--- src/rtl/bcd_ctrl_pkg.sv ---
`default_nettype none
// ============================================================================
// Module  : bcd_ctrl_pkg
// Brief   : Shared state encoding and digit constants for the BCD chain controller.
// Revision: 1.0
// ============================================================================
package bcd_ctrl_pkg;

    typedef enum logic [1:0] {
        IDLE  = 2'd0,
        RUN   = 2'd1,
        PAUSE = 2'd2,
        DONE  = 2'd3
    } state_t;

    localparam int          DIGIT_W = 4;
    localparam logic [3:0]  BCD_MAX = 4'd9;

endpackage : bcd_ctrl_pkg
`default_nettype wire

--- src/rtl/bcd_decade.sv ---
`default_nettype none
// ============================================================================
// Module  : bcd_decade
// Brief   : Single BCD digit (0..9) with enable, clear and a combinational carry.
// Revision: 1.0
// ============================================================================
module bcd_decade
    import bcd_ctrl_pkg::*;
(
    input  logic               clk,
    input  logic               rst,
    input  logic               en,
    input  logic               clr,
    output logic [DIGIT_W-1:0] q,
    output logic               carry_out
);

    always_ff @(posedge clk) begin
        if (rst || clr) begin
            q <= '0;
        end else if (en) begin
            q <= (q == BCD_MAX) ? '0 : q + 4'd1;
        end
    end

    assign carry_out = en && (q == BCD_MAX);

endmodule : bcd_decade
`default_nettype wire

--- src/rtl/bcd_chain_ctrl.sv ---
`default_nettype none
// ============================================================================
// Module  : bcd_chain_ctrl
// Brief   : Run/stop FSM, tick prescaler and cascaded BCD decade chain.
//           Optional lap capture enabled by BCD_CTRL_LAP_CAPTURE_EN.
// Revision: 1.0
// ============================================================================
module bcd_chain_ctrl
    import bcd_ctrl_pkg::*;
#(
    parameter int DIGITS   = 4,
    parameter int PRESCALE = 10,
    parameter int WRAP     = 1
) (
    input  logic                      clk,
    input  logic                      rst,
    input  logic                      start,
    input  logic                      stop,
    input  logic                      clear,
    output logic [DIGIT_W*DIGITS-1:0] bcd_out,
    output logic                      running,
    output logic                      done,
    output logic                      wrap
`ifdef BCD_CTRL_LAP_CAPTURE_EN
    ,
    input  logic                      lap,
    output logic [DIGIT_W*DIGITS-1:0] lap_out,
    output logic                      lap_valid
`endif
);

    localparam int              PS_W    = (PRESCALE > 1) ? $clog2(PRESCALE) : 1;
    localparam logic [PS_W-1:0] PS_LAST = PS_W'(PRESCALE - 1);

    state_t                    r_state;
    logic [PS_W-1:0]           r_ps;
    logic                      r_running;
    logic                      r_done;
    logic                      r_wrap;
    logic [DIGIT_W*DIGITS-1:0] w_bcd;
    logic                      w_tick;
    logic                      w_all9;
    logic                      w_terminal;
    logic                      w_cnt_en;
    logic                      w_rollover;

    always_comb begin
        w_all9 = 1'b1;
        for (int i = 0; i < DIGITS; i++) begin
            if (w_bcd[DIGIT_W*i +: DIGIT_W] != BCD_MAX) w_all9 = 1'b0;
        end
    end

    assign w_tick     = (r_state == RUN) && (r_ps == PS_LAST);
    assign w_terminal = w_tick && w_all9;
    // Saturating mode freezes the chain at all-9s instead of letting it roll over.
    assign w_cnt_en   = w_tick && !(w_terminal && (WRAP == 0));

    for (genvar i = 0; i < DIGITS; i++) begin : g_digit
        logic en;
        logic carry;
        if (i == 0) begin : g_first
            assign en = w_cnt_en;
        end else begin : g_next
            assign en = g_digit[i-1].carry;
        end
        bcd_decade u_decade (
            .clk       (clk),
            .rst       (rst),
            .en        (en),
            .clr       (clear),
            .q         (w_bcd[DIGIT_W*i +: DIGIT_W]),
            .carry_out (carry)
        );
    end

    // Carry out of the top digit is exactly the all-9s -> all-0s rollover.
    assign w_rollover = g_digit[DIGITS-1].carry;

    always_ff @(posedge clk) begin
        if (rst || clear) begin
            r_state   <= IDLE;
            r_ps      <= '0;
            r_running <= 1'b0;
            r_done    <= 1'b0;
            r_wrap    <= 1'b0;
        end else begin
            r_wrap <= w_rollover;
            if (r_state == RUN) begin
                r_ps <= w_tick ? '0 : r_ps + 1'b1;
            end
            case (r_state)
                IDLE, PAUSE: begin
                    if (start && !stop) begin
                        r_state   <= RUN;
                        r_running <= 1'b1;
                    end
                end
                RUN: begin
                    if (stop) begin
                        r_state   <= PAUSE;
                        r_running <= 1'b0;
                    end else if (w_terminal && (WRAP == 0)) begin
                        r_state   <= DONE;
                        r_running <= 1'b0;
                        r_done    <= 1'b1;
                    end
                end
                default: ;
            endcase
        end
    end

    assign bcd_out = w_bcd;
    assign running = r_running;
    assign done    = r_done;
    assign wrap    = r_wrap;

`ifdef BCD_CTRL_LAP_CAPTURE_EN
    logic                      r_lap_valid;
    logic [DIGIT_W*DIGITS-1:0] r_lap_out;
    logic                      w_lap_take;

    assign w_lap_take = lap && ((r_state == RUN) || (r_state == PAUSE));

    always_ff @(posedge clk) begin
        if (rst || clear) begin
            r_lap_valid <= 1'b0;
            r_lap_out   <= '0;
        end else begin
            r_lap_valid <= w_lap_take;
            if (w_lap_take) r_lap_out <= w_bcd;
        end
    end

    assign lap_out   = r_lap_out;
    assign lap_valid = r_lap_valid;
`endif

endmodule : bcd_chain_ctrl
`default_nettype wire
--- config.mk ---
export PLATFORM = ihp-sg13g2
export DESIGN_NAME = bcd_chain_ctrl
export DESIGN_NICKNAME = d
export VERILOG_FILES = /design/src/rtl/bcd_ctrl_pkg.sv /design/src/rtl/bcd_decade.sv /design/src/rtl/bcd_chain_ctrl.sv
export SDC_FILE = /design/constraint.sdc
export NUM_CORES = 1
export LEC_CHECK = 0
export ABC_AREA = 1
export BUFFER_PORTS_ARGS = -buffer_cell sg13g2_buf_2
export CAP_MARGIN = 20
export CORE_MARGIN = 24
export CORE_UTILIZATION = 48
export CTS_BUF_LIST = sg13g2_buf_4 sg13g2_buf_8
export DETAILED_ROUTE_END_ITERATION = 16
export PLACE_DENSITY = 0.72
export RECOVER_POWER = 50
export SYNTH_ARGS = -nofsm -noshare
export SYNTH_HDL_FRONTEND = slang
export SYNTH_SLANG_ARGS = --single-unit
--- constraint.sdc ---
create_clock -name clk -period 1.7 [get_ports clk]
set_input_delay 0.085 -clock clk [delete_from_list [all_inputs] [get_ports clk]]
set_output_delay 0.085 -clock clk [all_outputs]
set_load 0.02 [all_outputs]
# == Word-level counts from Yosys, hierarchy flattened ==
# Index checks and enable logic that the tools add are counted.
# Widths: inputs -> output; s select.
# totals
reg_bits,24
inputBits,5
output_inout_bits,19
# classes
add_sub_neg,5
eq_ne,9
muxes,11
n_reduce_logical,12
# op_table
operator,n
$add 4x1->4 const B,5
$eq 4x4->1 const B,5
$mux 4,5
$logic_and 1x1->1,6
$mux 2,2
$ne 2x2->1 const B,2
$pmux 2 s2,1
$reduce_and 3->1,1
$eq 2x1->1 const B,1
$eq 2x2->1 const B,1
$logic_not 2->1,1
$mux 1,2
$pmux 1 s2,1
$reduce_bool 2->1,1
$reduce_or 2->1,1
$logic_not 1->1,1
$logic_or 1x1->1,1

# == Depth between registers and ports, before layout ==
# Gate-level depths: netlist (run 1).
# depth
ltp_word,6
depth_mapped,8
depth_no_buf,8

# == By module ==
# From an unflattened synthesis (run 1), not the netlist that was laid out.
# unflattened
cells_unflattened,151
area_unflattened_um2,2338.8
# by_module_without_submodules
mod,instances,cells_per_inst,area_each_um2
bcd_decade,4,27,420.9
bcd_chain_ctrl,1,43,655.0

# == Worst setup path before layout (run 1) ==
# OpenSTA, ideal clock, no wires.
# synth_path
path_type,reg2reg
start,register r_state[0]
end,register g_digit[3].u_decade.q[0]
arrival_ns,0.880
path_slack_ns,0.694
stages_incl_launch_ff,8
n_path_buf,1
synth_period_minus_slack_ns,1.006
path_cell_list,dfrbpq_1 -> nand3_1 -> nor2_2 -> nand3_1 -> buf_4 -> nor2_2 -> nand2_1 -> a21oi_1
# synth_via
elab_chain_cells,5
# synth_rtl
element,line_no,source
"start, declared",bcd_chain_ctrl.sv:35,state_t r_state;
"start signal, assigned",bcd_chain_ctrl.sv:82,r_state <= IDLE;
"start signal, assigned",bcd_chain_ctrl.sv:95,r_state <= RUN;
"start signal, assigned",bcd_chain_ctrl.sv:101,r_state <= PAUSE;
$eq 2x1->1,bcd_chain_ctrl.sv:54,assign w_tick = (r_state == RUN) && (r_ps == PS_LAST);
$logic_and 1x1->1,bcd_chain_ctrl.sv:54,
$logic_and 1x1->1 (3 in a row),bcd_decade.sv:26,assign carry_out = en && (q == BCD_MAX);
"end signal, assigned",bcd_decade.sv:22,q <= (q == BCD_MAX) ? '0 : q + 4'd1;
"end, declared",bcd_decade.sv:14,"output logic [DIGIT_W-1:0] q,"
# Every way passes these cells.
# A chain may end at the register's enable or synchronous reset.

# == Worst setup path after layout (run 1) ==
# Ends and elaborated chain as after synthesis.

==> results.cfg, run 1 <==
[global_routing]
antenna_found_initial = 0
grt_pass1_vias = 1010
grt-ovfl-total = 0
grt_pass1_wl_um = 6033
grt_max_degree = 9
grt_util_all_layers = 0.04271

[yosys]
yosysTopAreaCellShare = 0.5223
syn_inst = 149
synth_sequential_area_ratio = 0.5223
yosysTopAreaCell = dfrbpq_1
ys_top_cells_by_count = nand2_1, nor2_1, dfrbpq_1
yosys.cell_types.count = 23
yosysWarnings = 1
yosysMostFrequentCell = nand2_1
ys_ff_latch = 23
synth_top_flop_cell = dfrbpq_1
syn_avg_cell_area_um2 = 14.48
syn_area_mm2 = 0.002157
synth.area.top_cells = dfrbpq_1, nand2_1, nor2_1

[timing]
skew_ps = 3.222
setup_tns_ps = 0
drv_fanout = 0
setup_violations = 0
fin_crit_ps = 1247
finalMaxSlewViolations = 0
max_freq_mhz = 802.0
fin_crit_sh = 0.7334
worstMarginPinSlew_ps = 295.7
relSlewSlack = 0.8821
rsz0062_at_grt = false
report.final.hold_viol_count = 0

[worst_setup_path]
worstSetupPathType = reg -> reg
cp_cell_sequence = nand3_1 > nor2_2 > nand3_1 > nor2_2 > nand2_1 > a21oi_1
r2r_slack_ps = 450
timing.critical_path.to_type = flop
max_stage_delay_ps = 290
startpoint = r_state[0]$_SDFFE_PP0P_
cp_slowest_cell = nand3_1
worstPathMaxFanout = 8
crit_required_ps = 1770
timing.rr.start = r_state[0]$_SDFFE_PP0P_
crit_family = simple AND/OR/NAND/NOR gates
crit_buf_inv = 0
cp.arrival_ps = 1310
startpoint_type = flop

[power_and_ir_drop]
p_per_area_mw_per_mm2 = 383.2
finalPower_w = 0.0009767
vdd_ir_drop_max_mv = 1.891
power.leakage_nw = 111.0

[die]
die_area_mm2 = 0.01323
io_pins = 24
taps = 0
die-height_um = 115.0
rows = 17
die_w_um = 115.0
coreArea_mm2 = 0.004287
initial_core_util = 0.5032

[layout]
fillers = 254
seqCellArea_mm2 = 0.001127
diodes = 0
layout-drive-gt1-share = 0.07576
syn_to_final_growth_pct = 18.17
multi_input_area_um2 = 889.1
final_nets = 204

[clock_tree]
clock_path_buffers = 2
cts_inserted_buffers = 5
cts_resized = 0
hold_buffers = 0
clock_sink_count = 23
cts_setup_buffers = 0
clkTransAtPathRegs_ps = 40
htree_levels = 2
cts_tree = built
cts_root_buf = buf_4
clock_latency_ps = 190

[worst_hold_path]
min_path_type = in -> reg
hold_start = stop

[placement]
gp_congestion = 0.4644
hpwlAfterDp_um = 3021
portBuffers = 22

[detailed_routing]
wirelength_metal2_um = 2104
post_drt_via_cell_ratio = 5.131
wl_metal3_um = 1431
drc_errors = 0
routedWlPerCell_um = 18.38
vias = 1016
dr.pass1.iters = 4
dr_wl_metal4_um = 103
dr.first_iter.drc_count = 68
routed_wl_um = 3639
antenna_left = 0

[run]
drv_cap = 0

[status]
outcome = completed
-- worst paths after layout --
path / depth (start not counted) / end
max: 6 / g_digit[3].u_decade.q[0]$_SDFFE_PP0P_
min: 3 / r_state[1]$_SDFFE_PP0P_
max reg2reg: 6 / g_digit[3].u_decade.q[0]$_SDFFE_PP0P_
min reg2reg: 2 / g_digit[2].u_decade.q[2]$_SDFFE_PP0P_
-- state kept, by name (all words and copies together) (netlist names) --
name                count
g_digit.u_decade.q     16
r_ps                    4
r_state                 2
wrap                    1
-- where the power goes --
| group | switching (W) | internal, W |
|---|---|---|
| Sequential | 0.000000824 | 0.000732 |
| Clock | 0.000113 | 0.000110 |
| Combinational | 0.0000157 | 0.00000534 |
| Total | 0.000130 | 0.000847 |
-- layer usage --
layer	GRT usage	up-vias	share of wire
Metal3	0.06220	28	0.39
Metal1	-	571	-
Metal2	0.1149	417	0.58
Metal4	0.0003705	0	0.028
Metal5	0	-	0
-- cell type report --
class,count,share of cell area
tie,24,0.06833
clock buffer,5,0.02847
sequential,23,0.4420
inverter,17,0.03843
timing repair buffer,24,0.07189
clock inverter,1,0.002135
multi-input combinational,104,0.3488
-- layout by cell type (no fill, tap or decap), types with 4 or more instances in the layout --
| cell | n |
|---|---|
| a21oi_1 | 11 |
| buf_2 | 5 |
| tiehi | 23 |
| nand2b_1 | 5 |
| nand3_1 | 5 |
| dfrbpq_1 | 23 |
| nand2_1 | 26 |
| buf_1 | 19 |
| inv_1 | 17 |
| buf_4 | 5 |
| nor2_1 | 24 |
| nor3_1 | 15 |
| o21ai_1 | 4 |
-- tightest hold or removal path: cells and delay by family --
kind / cells / cell delay [ps]
AO/OA/AOI/OAI: 1 / 60
buffers and inverters: 1 / 60
AND/OR/NAND/NOR: 1 / 40
-- cells by family (layout without fill, tap and decap cells) --
kind of cell | count (synthesis) | after routing | synth area share
other cells | 2 | 24 | 0.006728
buf+inv | 20 | 47 | 0.05887
xor+xnor | 3 | 3 | 0.02019
flops | 23 | 23 | 0.5223
compound gates | 15 | 15 | 0.06308
simple gates | 86 | 86 | 0.3288
-- through the flow --
step                      hold slack (ps)  instances  cell area, um^2  utilization  worst slack (ps)
after CTS                           88.60        198             2580       0.6018             448.8
after global placement              288.1        192             2502       0.5836             529.6
after floorplan                     212.1        171             2317            -             693.5
after global routing                88.10        198             2549       0.5946             313.9
final                               97.62        198             2549       0.5946             453.2
after detailed placement            293.5        192             2502       0.5836             461.9
(Power assumes the default switching activity.)
==> run 2, diff against run 1 <==
PLACE_DENSITY = 0.75   (was 0.72)
clock period = 1 ns   (was 1.7 ns; I/O delays follow)
==> run 2 against run 1 <==
Effect of this change: the flow now finishes with violations (negative setup slack); register-to-register slack worse by 460 ps; sequential share of layout area shrank 4.4 points; clock power rose by 74%; critical path type unchanged; critical path depth is 2 higher.
==> results.cfg, run 2 (synthesis results as in run 1) <==
[detailed_routing]
dr.first_iter.drc_count = 60
drc_errors = 0
routed_wl_um = 4271
dr.pass1.iters = 4
post_drt_via_cell_ratio = 5.164
routedWlPerCell_um = 19.41
vias = 1136
antenna_left = 0

[timing]
skew_ps = 2.181
whs_ps = 53.44
setup_violations = 2
worstMarginPinSlew_ps = 182.9
relSlewSlack = 0.9271
drv_fanout = 0
max_freq_mhz = 992.3
setup_ws_ps = -7.717
report.final.hold_viol_count = 0
fin_crit_ps = 1008
finalMaxSlewViolations = 0
fin_crit_sh = 1.008
rsz0062_at_grt = true

[die]
die_area_mm2 = 0.01323
initial_core_util = 0.5032
die-height_um = 115.0
coreArea_mm2 = 0.004287
io_pins = 24
taps = 0
rows = 17
die_w_um = 115.0

[worst_setup_path]
rr_worst_depth = 8
timing.critical_path.to_type = flop
worstSetupPathType = reg -> reg
r2r_end = g_digit[0].u_decade.q[1]$_SDFFE_PP0P_
timing.rr.start = r_state[1]$_SDFFE_PP0P_
crit_path_end = g_digit[0].u_decade.q[1]$_SDFFE_PP0P_
r2r_slack_ps = -8
cp.arrival_ps = 1080
startpoint_type = flop
crit_required_ps = 1070
worstPathMaxFanout = 4
startpoint = r_state[1]$_SDFFE_PP0P_

[layout]
final_nets = 226
diodes = 0
syn_to_final_growth_pct = 32.13
layout-drive-gt1-share = 0.2455
stdcell_count = 220
largest_reg_flops = 16
most-common-layout-cells = buf_1, tiehi, nand2_1
largest_register = g_digit.u_decade.q
fin_area_mm2 = 0.002850
largestRegisters = g_digit.u_decade.q: 16 flops, r_ps: 4 flops, r_state: 2 flops
fin_util = 0.6648
final_common_cell = buf_1

[clock_tree]
cts_tree = built
clock_sink_count = 23
cts_root_buf = buf_4
hold_buffers = 0
clock_path_buffers = 2
htree_levels = 2
clock_latency_ps = 190
clkTransAtPathRegs_ps = 40
cts_inserted_buffers = 5

[placement]
gp_congestion = 0.4801
dpl_worst_slack_ps = -50.23
hpwlAfterDp_um = 3179
portBuffers = 22
post_dp_cell_area_mm2 = 0.002598
dp.cells = 204

[status]
violations = negative setup slack
outcome = finished, violations left

[power_and_ir_drop]
vdd_ir_drop_max_mv = 6.652
p_per_area_mw_per_mm2 = 587.1
power.leakage_nw = 99.51

[global_routing]
antenna_found_initial = 0
grt-ovfl-total = 0
grt_pass1_vias = 1101
grt_max_degree = 9
grt_pass1_wl_um = 6321
grt_util_all_layers = 0.04520

[run]
drv_cap = 0

[worst_hold_path]
min_path_type = in -> reg
## run 2: changes by cell type in the layout (fill, tap and decap cells not counted), sizes merged
cell,change
buf,+22
## run 2: power by group
group	total, W	internal, W	switching, W
Sequential	0.00125	0.00124	0.000000869
Combinational	0.0000396	0.0000105	0.0000291
Clock	0.000388	0.000187	0.000201
Total	0.00167	0.00144	0.000231
## run 2: critical path, cell delays in order (launching register included)
cell,delay [ps]
dfrbpq_2,200
inv_4,30
nand3_1,90
nor2_2,70
buf_2,100
inv_1,90
nor3_2,140
buf_1,120
nor3_1,40
## run 2: worst min-delay path by stage
stage,from,to,slack [ps],depth (start not counted)
4_1_cts,start,r_state[0]$_SDFFE_PP0P_,50,3
5_1_grt,start,r_state[0]$_SDFFE_PP0P_,50,3
3_3_place_gp,start,r_state[0]$_SDFFE_PP0P_,250,3
3_5_place_dp,start,r_state[0]$_SDFFE_PP0P_,250,3
6_report,start,r_state[0]$_SDFFE_PP0P_,50,3
2_1_floorplan,stop,r_state[1]$_SDFFE_PP0P_,180,2
## run 2: per-stage QoR
step                      power (W)  setup TNS [ps]
after floorplan            0.001284               0
after global placement     0.001297               0
after detailed placement   0.001297          -57.09
after CTS                  0.001682               0
after global routing       0.001730          -428.7
final                      0.001673          -7.833
## run 2: timing repair
item	CTS	global route
resized for setup	4	29
endpoints found under the setup margin	9	17
hold endpoints to repair	0	0
pin swaps	2	7
setup buffers	5	5
## run 2: cell type report
type / instances / area, um^2
tie cells: 24 / 174.2
clock buffers: 5 / 72.58
clock inverters: 1 / 5.443
inverters: 17 / 103.4
multi-input cells: 104 / 994.3
flip-flops and latches: 23 / 1136
fillers: 234 / 1437
repair buffers: 46 / 364.7
## run 2: per-layer routing
metal	wire length [um]	GRT usage	part of all wire
Metal5	0	0	0
Metal4	169	0.002964	0.040
Metal3	1702	0.06755	0.40
Metal2	2399	0.1167	0.56
==> run 3, diff against run 2 <==
CORE_UTILIZATION = 30   (was 48)
PLACE_DENSITY = unset   (was 0.75)
REMOVE_ABC_BUFFERS = 1   (was unset)
==> run 3 against run 2 <==
Effect of this change: the flow still finishes with violations (negative setup slack); worst hold slack better by 18 ps; sequential power about the same; highest routed layer unchanged; largest power group unchanged; critical path depth up 1; first-iteration DRC count down 10%.
==> results.cfg, run 3 (synthesis results as in run 1) <==
[timing]
max_freq_mhz = 971.9
drv_fanout = 0
fin_crit_ps = 1029
report.final.hold_viol_count = 0
setup_violations = 9
rsz0062_at_grt = true
whs_ps = 71.87
skew_ps = 2.298
fin_crit_sh = 1.029
relSlewSlack = 0.9261
worstMarginPinSlew_ps = 185.3
setup_ws_ps = -28.87
finalMaxSlewViolations = 0

[layout]
largestRegisters = g_digit.u_decade.q: 16 flops, r_ps: 4 flops, r_state: 2 flops
diodes = 0
largest_reg_flops = 16
layout-drive-gt1-share = 0.2152
fillers = 432
stdcell_count = 223
most-common-layout-cells = buf_1, nand2_1, tiehi
final_nets = 229
largest_register = g_digit.u_decade.q
final_common_cell = buf_1
fin_area_mm2 = 0.002867
syn_to_final_growth_pct = 32.88

[worst_setup_path]
max_stage_delay_ps = 200
cp_cell_sequence = inv_4 > nand3_1 > nor2_2 > buf_2 > nand2_2 > inv_2 > nand2_2 > xor2_1 > nor2_1
worstSetupPathType = reg -> reg
worstPathMaxFanout = 5
startpoint_type = flop
cp_common_cell = nand2_2
timing.rr.start = r_state[1]$_SDFFE_PP0P_
r2r_slack_ps = -30
rr_worst_depth = 9
cp.arrival_ps = 1100
r2r_end = g_digit[1].u_decade.q[3]$_SDFFE_PP0P_
timing.critical_path.to_type = flop
crit_required_ps = 1070
cp_slowest_cell = dfrbpq_2

[clock_tree]
cts_root_buf = buf_4
htree_levels = 2
clock_sink_count = 23
clock_latency_ps = 190
cts_tree = built
clkTransAtPathRegs_ps = 40
hold_buffers = 0
clock_path_buffers = 2
cts_inserted_buffers = 5

[die]
io_pins = 24
die-height_um = 132.8
coreArea_mm2 = 0.006706
taps = 0
rows = 21
initial_core_util = 0.3217
die_area_mm2 = 0.01764
die_w_um = 132.8

[placement]
hpwlAfterDp_um = 3218
post_dp_cell_area_mm2 = 0.002625
portBuffers = 22
dp.cells = 207
gp_congestion = 0.4856

[worst_hold_path]
min_path_type = in -> reg
min_to = r_state[1]$_SDFFE_PP0P_
hold_path_depth = 3
hold_start = stop

[global_routing]
antenna_found_initial = 0
grt_pass1_vias = 1113
grt_util_all_layers = 0.03356
grt-ovfl-total = 0
grt_pass1_wl_um = 6602
grt_max_degree = 9

[detailed_routing]
antenna_left = 0
routed_wl_um = 4274
routedWlPerCell_um = 19.17
post_drt_via_cell_ratio = 4.852
vias = 1082
dr.first_iter.drc_count = 54
dr.pass1.iters = 4
drc_errors = 0

[power_and_ir_drop]
vdd_ir_drop_max_mv = 6.094
finalPower_w = 0.001669
p_per_area_mw_per_mm2 = 582.3
power.leakage_nw = 244.5

[status]
violations = negative setup slack
outcome = finished, violations left

[run]
drv_cap = 0
## run 3: metrics by stage
step	worst slack, ps	utilization	setup TNS (ps)
after floorplan	-120.1	-	-835.8
after global placement	0.05823	0.3915	0
after detailed placement	-17.31	0.3915	-19.94
after CTS	10.10	0.4088	0
after global routing	-146.1	0.4275	-1558
final	-28.87	0.4275	-139.6
## run 3: what timing repair did
| item | 4_1_cts | 5_1_grt |
|---|---|---|
| pin swaps | 1 | 9 |
| gates resized for setup | 4 | 23 |
| setup endpoints to repair | 9 | 17 |
| gates cloned | 0 | 0 |
| setup buffers | 4 | 7 |
## run 3: layout make-up
class / count / area [um^2] / area share
clock inverters: 1 / 5.443 / 0.001899
tie cells: 24 / 174.2 / 0.06076
multi-input cells: 104 / 987.0 / 0.3443
clock buffers: 5 / 72.58 / 0.02532
flip-flops and latches: 23 / 1129 / 0.3937
repair buffers: 49 / 390.1 / 0.1361
inverters: 17 / 108.9 / 0.03797
## run 3: metal layers
metal	up-vias	GRT usage	routed length, um
Metal1	618	-	-
Metal2	452	0.08120	2414
Metal3	12	0.05578	1816
Metal4	0	0	42
Metal5	-	0	0
## run 3: how the worst max path moves through the flow
stage / slack, ps / end / depth (start not counted) / from
2_1_floorplan: -120 / g_digit[3].u_decade.q[0]$_SDFFE_PP0P_ / 6 / r_state[0]$_SDFFE_PP0P_
3_3_place_gp: 0.06 / g_digit[1].u_decade.q[3]$_SDFFE_PP0P_ / 9 / r_state[1]$_SDFFE_PP0P_
3_5_place_dp: -20 / g_digit[1].u_decade.q[3]$_SDFFE_PP0P_ / 9 / r_state[1]$_SDFFE_PP0P_
4_1_cts: 10 / g_digit[3].u_decade.q[0]$_SDFFE_PP0P_ / 8 / r_state[1]$_SDFFE_PP0P_
5_1_grt: -150 / g_digit[1].u_decade.q[2]$_SDFFE_PP0P_ / 8 / r_state[1]$_SDFFE_PP0P_
6_report: -30 / g_digit[1].u_decade.q[3]$_SDFFE_PP0P_ / 9 / r_state[1]$_SDFFE_PP0P_
## run 3: critical path, delay by kind of cell, from the launching register on
family	cells	cell delay, ps
buffers and inverters	3	170
flip-flops	1	200
AND/OR/NAND/NOR	5	430
XOR/XNOR	1	110
## run 3: power by group
| group | total (W) | internal, W | switching (W) |
|---|---|---|---|
| clock network | 0.000385 | 0.000187 | 0.000198 |
| logic | 0.0000395 | 0.0000105 | 0.0000290 |
| registers | 0.00124 | 0.00124 | 0.000000819 |
| total | 0.00167 | 0.00144 | 0.000228 |
